==> src/rtl/pulse_handshake_tx.sv <==
// Source side of a pulse-to-handshake crossing: queues local event strobes and delivers each one
// to an unrelated clock domain as a complete four-phase req/ack exchange.
module pulse_handshake_tx #(
  parameter int unsigned CNT_W       = 4,
  parameter int unsigned SYNC_STAGES = 2
) (
  input  logic             clk,
  input  logic             reset_n,
  input  logic             event_in,
  input  logic             ack_async,
  input  logic             ovf_clr,
  output logic             req,
  output logic             busy,
  output logic             sent,
  output logic [CNT_W-1:0] pending,
  output logic             overflow
);

  localparam logic [CNT_W-1:0] PendMax  = '1;
  localparam logic [CNT_W-1:0] PendZero = '0;
  localparam logic [CNT_W-1:0] PendOne  = CNT_W'(1);

  if (SYNC_STAGES < 2 || SYNC_STAGES > 4) begin : gen_bad_sync
    $error("SYNC_STAGES must be in 2..4");
  end

  typedef enum logic [1:0] {
    StIdle = 2'd0,
    StReq  = 2'd1,
    StRel  = 2'd2
  } state_e;

  state_e                 state_q, state_d;
  logic                   req_q, req_d;
  logic                   sent_q, sent_d;
  logic [CNT_W-1:0]       pending_q, pending_d;
  logic                   overflow_q, overflow_d;
  logic [SYNC_STAGES-1:0] ack_sync_q, ack_sync_d;

  logic ack_s;
  logic launch;
  logic ovf_set;

  // ack_async is sampled only by the first synchronizer stage.
  assign ack_sync_d = {ack_sync_q[SYNC_STAGES-2:0], ack_async};
  assign ack_s      = ack_sync_q[SYNC_STAGES-1];

  // A stale ack still high from a previous exchange holds off the next launch.
  assign launch = (state_q == StIdle) && (pending_q != PendZero) && !ack_s;

  always_ff @(posedge clk or negedge reset_n) begin
    if (!reset_n) begin
      ack_sync_q <= '0;
    end else begin
      ack_sync_q <= ack_sync_d;
    end
  end

  always_comb begin
    state_d = state_q;
    req_d   = req_q;
    sent_d  = 1'b0;
    unique case (state_q)
      StIdle: begin
        req_d = 1'b0;
        if (launch) begin
          state_d = StReq;
          req_d   = 1'b1;
        end
      end
      StReq: begin
        req_d = 1'b1;
        if (ack_s) begin
          state_d = StRel;
          req_d   = 1'b0;
          sent_d  = 1'b1;
        end
      end
      StRel: begin
        req_d = 1'b0;
        if (!ack_s) begin
          state_d = StIdle;
        end
      end
      default: begin
        state_d = StIdle;
        req_d   = 1'b0;
      end
    endcase
  end

  // An event and a launch on the same edge cancel, which also covers a full counter.
  always_comb begin
    pending_d = pending_q;
    ovf_set   = 1'b0;
    unique case ({event_in, launch})
      2'b10: begin
        if (pending_q == PendMax) begin
          ovf_set = 1'b1;
        end else begin
          pending_d = pending_q + PendOne;
        end
      end
      2'b01:   pending_d = pending_q - PendOne;
      default: pending_d = pending_q;
    endcase
  end

  // A new drop in the same cycle as a clear leaves the flag set.
  always_comb begin
    overflow_d = overflow_q;
    if (ovf_clr) begin
      overflow_d = 1'b0;
    end
    if (ovf_set) begin
      overflow_d = 1'b1;
    end
  end

  always_ff @(posedge clk or negedge reset_n) begin
    if (!reset_n) begin
      state_q    <= StIdle;
      req_q      <= 1'b0;
      sent_q     <= 1'b0;
      pending_q  <= '0;
      overflow_q <= 1'b0;
    end else begin
      state_q    <= state_d;
      req_q      <= req_d;
      sent_q     <= sent_d;
      pending_q  <= pending_d;
      overflow_q <= overflow_d;
    end
  end

  assign req      = req_q;
  assign sent     = sent_q;
  assign pending  = pending_q;
  assign overflow = overflow_q;
  assign busy     = (state_q != StIdle) || (pending_q != PendZero);

endmodule

==> config.mk <==
export PLATFORM = ihp-sg13g2
export DESIGN_NAME = pulse_handshake_tx
export DESIGN_NICKNAME = d
export VERILOG_FILES = /design/src/rtl/pulse_handshake_tx.sv
export SDC_FILE = /design/constraint.sdc
export NUM_CORES = 1
export LEC_CHECK = 0
export ABC_AREA = 1
export BUFFER_PORTS_ARGS = -buffer_cell sg13g2_buf_2
export CORE_MARGIN = 35
export CORE_UTILIZATION = 25
export CTS_BUF_LIST = sg13g2_buf_4 sg13g2_buf_8
export DETAILED_ROUTE_END_ITERATION = 10
export PLACE_DENSITY = 0.5
export SYNTH_ARGS = -nofsm -noshare
export SYNTH_HDL_FRONTEND = slang
export SYNTH_SLANG_ARGS = --single-unit
export TNS_END_PERCENT = 30
==> constraint.sdc <==
create_clock -name clk -period 1.3 [get_ports clk]
set_input_delay 0.065 -clock clk [delete_from_list [all_inputs] [get_ports clk]]
set_output_delay 0.065 -clock clk [all_outputs]
set_load 0.01 [all_outputs]
==> summary.txt, run 1 <==
GRT
  • Total track usage: 1.51%
  • Number of global-route vias before repair: 439
  • First-pass GRT wire length: 2.81 mm
  • Largest net degree at the start of global routing: 7
  • GRT overflow: 0
  • Initial antenna violation count: 0

Clocking
  • Reg clk slew, reported paths: 0.05 ns
  • Clk Latency, worst-skew pair: 0.17 ns
  • H-tree depth: 1
  • CTS buffer count: 3
  • TritonCTS clock tree: done
  • CTS Root Cell: buf_4
  • Max Buffers Root-to-Sink: 2
  • Post_cts resized: 0
  • Clock Sinks: 11

Synth
  • XOR/XNOR share of the synthesized area: 7.33%
  • Cell Area, Synth: 991 µm²
  • Synth Instances: 61
  • Largest family of logic cells by synthesized area: simple AND/OR/NAND/NOR gates
  • Mean Syn Cell Area: 16.2 µm²
  • FF+latch count, synth: 11
  • Mapped Nets: 66
  • Portion of netlist area occupied by mux cells: 0%
  • Synth top area cells: dfrbpq_1, nand2_1, xnor2_1
  • Sequential element share of the synthesized area: 54.4%
  • Complex-gate fraction of the synthesized area: 7.33%
  • Ys Warns: 1
  • Simple-Gate Fraction of Synth Area: 26.6%
  • Area leader, netlist: dfrbpq_1
  • Top cell type's share of synthesized area: 54.4%
  • Yosys cell types: 17

Routing
  • Routed WL: 1.83 mm
  • Remaining antenna violation count: 0
  • Router iterations before antenna repair: 2
  • Via count: 445
  • Average vias per placed instance: 5.30
  • Drc violations: 0
  • Routed len/inst: 21.8 µm
  • DR iter-0 viols: 26

Power and ir drop
  • Seq pwr share: 53.3%
  • Power Dens Cells: 1060 nW/µm²
  • Clk pwr share: 12.8%
  • Logic gate share of total power: 33.9%
  • P_sw: 0.000383 W
  • Sw frac: 29.8%
  • VDD IR max: 7.76 mV
  • Leak pwr: 150 nW
  • Internal Power: 0.000902 W

Setup path
  • WP data required: 1.36 ns
  • CP endpoint kind: flop
  • R2R Setup Slk: 0.14 ns
  • Crit path from: state_q[1]
  • Worst-path maximum fanout: 5
  • Reg-to-reg endpoint: pending[3]
  • Crit path DAT: 1.22 ns
  • Crit path kind: flop to flop
  • Reg2reg path depth: 9
  • FF-to-FF Start: state_q[1]
  • Worst setup SP type: flop

Outcome
  • Status: finished clean

Worst hold path
  • Hold EP: overflow
  • Hold path startpoint: ovf_clr
  • WHS Path Cells: 2
  • Hold/Removal Path Class: primary input to flop

Placed design
  • Placed instance area: 1140 µm²
  • HPWL Detailed: 1.52 mm
  • Placed Cells: 78
  • GPL Wtd Cong: 0.461
  • I/O Buffers: 12

Timing
  • Worst slew margin: 92.6%
  • Fin Setup TNS: 0 ns
  • Maximum clock frequency: 862 MHz
  • Setup violators final: 0
  • Max-fanout violation count: 0
  • Max-slew violations: 0
  • Worst slew pin tran: 0.187 ns
  • Fin crit share: 89.3%
  • Hold Violations, Final: 0
  • Worst Skew: 0.00614 ns
  • Final min period: 1.16 ns

Die
  • Initial Util: 27.8%
  • Die width: 133 µm
  • # rows: 15
  • Die Area: 17700 µm²
  • Core Region: 3570 µm²
  • Tap Count: 0
  • Chip height: 133 µm
  • I/O pin count: 13

Run
  • Max_cap viols: 0

Layout
  • Antenna Diode Count: 0
  • Nets: 90
  • Core Util, Final: 33.9%
  • Finished Layout Cells: 84
  • Ratio of cells with drive above 1 in the final layout: 25.0%
  • Area growth syn-to-layout: 22.0%
  • Finished Cell Area: 1210 µm²
## final cells by class
class | instances | area, µm²
fillers | 244 | 2360
repair buffers | 19 | 169
flip-flops and latches | 11 | 539
inverters | 8 | 43.5
clock inverters | 1 | 5.44
multi-input cells | 42 | 408
clock buffers | 3 | 43.5
## repair_timing
item	4_1_cts	5_1_grt
endpoints found under the hold margin	1	0
setup buffers	0	1
hold buffers	1	0
setup endpoints to repair	0	2
## worst max-delay path, stage by stage (launching register included)
cell,delay (ns)
dfrbpq_1,0.22
nor3_2,0.13
nand3_1,0.18
xnor2_1,0.17
nand3_1,0.12
nand2_1,0.05
nand2_1,0.06
nand2_2,0.04
nand2_2,0.04
nand2_2,0.03
## per-layer routing
metal	up-vias	GRT usage [%]	wire (µm)
Metal1	255	-	-
Metal2	186	3.63	1010
Metal3	4	2.52	801
Metal4	0	0	18
Metal5	-	0	0
## layout by cell type, fill, tap and decap left out, drive strengths merged
master and instances:
or2 1, nand3 5, dfrbpq 11, inv 9
nor2 5, dlygate4sd3 1, nand2 12, xnor2 4
a21oi 3, xor2 1, buf 21, o21ai 5
nand2b 1, nand4 1, nor4 1, nand3b 1
nor2b 1, nor3 1
## power groups by stage
stage | sequential (W) | combinational [W] | clock [W]
floorplan | 0.000696 | 0.000275 | 0
global placement | 0.000691 | 0.000442 | 0
detailed placement | 0.000693 | 0.000438 | 0
CTS | 0.000686 | 0.000443 | 0.000173
global route | 0.000696 | 0.000508 | 0.000184
finish | 0.000685 | 0.000436 | 0.000164
## Yosys cell counts
cell type,instances
nand4_1,1
nand3b_1,1
nand2b_1,1
nand2_2,4
nor4_1,1
nor2b_1,1
o21ai_1,5
or2_2,1
dfrbpq_1,11
xnor2_1,4
a21oi_1,3
nor3_2,1
nand3_1,5
nand2_1,8
inv_1,8
xor2_1,1
nor2_1,5
## cell families (layout without fill, tap and decap cells)
logic type             after synthesis  after routing
XOR/XNOR                             5              5
AND/OR/NAND/NOR                     29             29
AO/OA/AOI/OAI                        8              8
buffers and inverters                8             31
flip-flops                          11             11
## registers in the layout, summed over array words and instances (netlist names)
signal,count
pending,4
ack_sync_q,2
state_q,2
overflow,1
req,1
sent,1
## how the worst max path moves through the flow
stage,to,slack (ns),cells past startpoint
4_1_cts,pending[3],0.12,9
5_1_grt,pending[3],-0.0005,10
3_3_place_gp,pending[3],0.16,9
3_5_place_dp,pending[3],0.14,10
6_report,pending[3],0.14,9
2_1_floorplan,pending[3],0.16,10
## per-stage QoR
step,hold slack (ns),power [W],setup WS [ns]
floorplan,0.0972,0.000972,0.163
global placement,0.157,0.00113,0.162
detailed placement,0.159,0.00113,0.142
CTS,0.0475,0.00130,0.119
global route,0.0432,0.00139,-0.000535
finish,0.0453,0.00129,0.139
No activity file was read; power rests on OpenSTA's default activity.
==> run 2, diff against run 1 <==
==> constraint.sdc (replaced) <==
create_clock -name clk -period 1.3 [get_ports clk]
set_input_delay 0.39 -clock clk [delete_from_list [all_inputs] [get_ports clk]]
set_output_delay 0.39 -clock clk [all_outputs]
set_load 0.01 [all_outputs]
==> summary.txt, run 2 (synthesis results as in run 1) <==
Outcome
  • Status: finished clean (unchanged)

Setup path
  • Top delay family on crit path: simple AND/OR/NAND/NOR gates (unchanged)
  • Critical path buffer and inverter count: 2 (was 0)
  • Reg2reg path depth: 9 (unchanged)
  • Cell with the largest stage delay on the worst path: dfrbpq_1 (unchanged)
  • Worst-path cell chain: nor3_2 > nand3_1 > buf_1 > xnor2_1 > inv_1 > nand3_1 > nand2_2 > nand2_2 > nand2_2 (was nor3_2 > nand3_1 > xnor2_1 > nand3_1 > nand2_1 > nand2_1 > nand2_2 > nand2_2 > nand2_2)
  • Worst setup SP type: flop (unchanged)
  • Worst-path maximum fanout: 5 (unchanged)
  • Crit path DAT: 1.24 ns (was 1.22 ns)
  • Reg-to-reg endpoint: pending[3] (unchanged)
  • FF-to-FF Start: ack_sync_q[1] (was state_q[1])
  • Crit path kind: flop to flop (unchanged)
  • CP peak stage delay: 0.22 ns (about the same)
  • WP data required: 1.35 ns (was 1.36 ns)
  • CP endpoint kind: flop (unchanged)
  • Crit path top cell by count: nand2_2 (unchanged)
  • R2R Setup Slk: 0.12 ns (was 0.14 ns)

Placed design
  • GPL Wtd Cong: 0.461 (about the same)
  • HPWL Detailed: 1.54 mm (was 1.52 mm)
  • Placed instance area: 1130 µm² (was 1140 µm²)
  • I/O Buffers: 12 (unchanged)

Routing
  • Remaining antenna violation count: 0 (unchanged)
  • Router iterations before antenna repair: 2 (unchanged)
  • Via count: 424 (was 445)
  • Metal3 WL: 747 µm (was 801 µm)
  • Drc violations: 0 (unchanged)
  • Average vias per placed instance: 5.23 (was 5.30)
  • Routed WL: 1.76 mm (was 1.83 mm)
  • DR iter-0 viols: 7 (was 26)
  • Routed Metal4 length: 0 µm (was 18 µm)
  • Routed len/inst: 21.7 µm (was 21.8 µm)
  • WL Metal2: 1.01 mm (about the same)

Die
  • Tap Count: 0 (unchanged)
  • Initial Util: 27.8% (unchanged)
  • I/O pin count: 13 (unchanged)
  • Core Region: 3570 µm² (unchanged)
  • Chip height: 133 µm (unchanged)
  • Die width: 133 µm (unchanged)
  • Die Area: 17700 µm² (unchanged)
  • # rows: 15 (unchanged)

Layout
  • Most common cell after layout, fill and taps aside: buf_2 (unchanged)
  • Antenna Diode Count: 0 (unchanged)
  • Most frequent cells in the layout: buf_2, dfrbpq_1, inv_1 (unchanged)
  • Filler cell count in the final layout: 250 (was 244)
  • Largest register FFs: 4 (unchanged)
  • Ratio of cells with drive above 1 in the final layout: 27.2% (was 25.0%)
  • Area growth syn-to-layout: 19.0% (was 22.0%)
  • Finished Cell Area: 1180 µm² (was 1210 µm²)
  • Nets: 87 (was 90)
  • Core Util, Final: 33.1% (was 33.9%)

Clocking
  • Post_cts resized: 0 (unchanged)
  • CTS buffer count: 3 (unchanged)
  • Postcts setup bufs: 0 (unchanged)
  • TritonCTS clock tree: done (unchanged)
  • Reg clk slew, reported paths: 0.04 ns (was 0.05 ns)
  • H-tree depth: 1 (unchanged)
  • Clock Sinks: 11 (unchanged)
  • Clk Latency, worst-skew pair: 0.17 ns (about the same)
  • CTS Hold Buffers Added: 0 (was 1)
  • Max Buffers Root-to-Sink: 2 (unchanged)
  • CTS Root Cell: buf_4 (unchanged)

Worst hold path
  • Hold EP: ack_sync_q[1] (was overflow)
  • Hold path startpoint: ack_sync_q[0] (was ovf_clr)
  • Hold/Removal Path Class: flop to flop (was primary input to flop)
  • WHS Path Cells: 0 (was 2)

GRT
  • First-pass GRT wire length: 2.76 mm (was 2.81 mm)
  • Total track usage: 1.46% (was 1.51%)
  • GRT overflow: 0 (unchanged)
  • Initial antenna violation count: 0 (unchanged)
  • Number of global-route vias before repair: 453 (was 439)
  • Largest net degree at the start of global routing: 7 (unchanged)

Timing
  • Worst slew margin: 92.8% (was 92.6%)
  • RSZ-0062 raised after global routing: no
  • Setup violators final: 0 (unchanged)
  • Worst hold margin: 0.198 ns (was 0.0453 ns)
  • Worst slew pin tran: 0.182 ns (was 0.187 ns)
  • Maximum clock frequency: 847 MHz (was 862 MHz)
  • Final min period: 1.18 ns (was 1.16 ns)
  • Max-slew violations: 0 (unchanged)
  • Fin Setup TNS: 0 ns (unchanged)
  • Fin crit share: 90.8% (was 89.3%)
  • Max-fanout violation count: 0 (unchanged)
  • Hold Violations, Final: 0 (unchanged)
  • Worst Skew: 0.000493 ns (was 0.00614 ns)

Power and ir drop
  • Post-layout power: 0.00127 W (was 0.00129 W)
  • Leak pwr: 151 nW (was 150 nW)
  • VDD IR max: 3.97 mV (was 7.76 mV)
  • Power Dens Cells: 1080 nW/µm² (was 1060 nW/µm²)

Run
  • Max_cap viols: 0 (unchanged)
[run 2: where the power goes]
group	switching, W	internal, W
Combinational	0.000234	0.000191
Clock	0.0000693	0.0000870
Sequential	0.0000741	0.000619
Total	0.000377	0.000897
[run 2: cell type report]
type,instances,area (µm²),share of cell area [%]
Multi-Input combinational cell,42,408,34.6
Clock buffer,3,43.5,3.69
Clock inverter,1,5.44,0.462
Sequential cell,11,541,45.8
Inverter,8,43.5,3.69
Timing Repair Buffer,16,138,11.7
[run 2: worst max path at each step]
| stage | depth (start not counted) | to | from |
|---|---|---|---|
| floorplan | 9 | pending[3] | event_in |
| global placement | 10 | pending[3] | event_in |
| detailed placement | 10 | pending[3] | event_in |
| CTS | 10 | pending[3] | pending[0] |
| global route | 9 | pending[3] | state_q[1] |
| finish | 9 | pending[3] | ack_sync_q[1] |
[run 2: per-layer routing]
layer	up-vias	global-route usage [%]	share of wire [%]
Metal5	-	0	0
Metal3	0	2.46	42
Metal2	179	3.50	58
Metal1	245	-	-
Metal4	0	0	0
[run 2: stage by stage]
| step | cells | setup slack (ns) |
|---|---|---|
| 2_1_floorplan | 61 | 0.0904 |
| 3_3_place_gp | 77 | 0.00901 |
| 3_5_place_dp | 77 | -0.00411 |
| 4_1_cts | 81 | 0.113 |
| 5_1_grt | 81 | 0.0113 |
| 6_report | 81 | 0.119 |
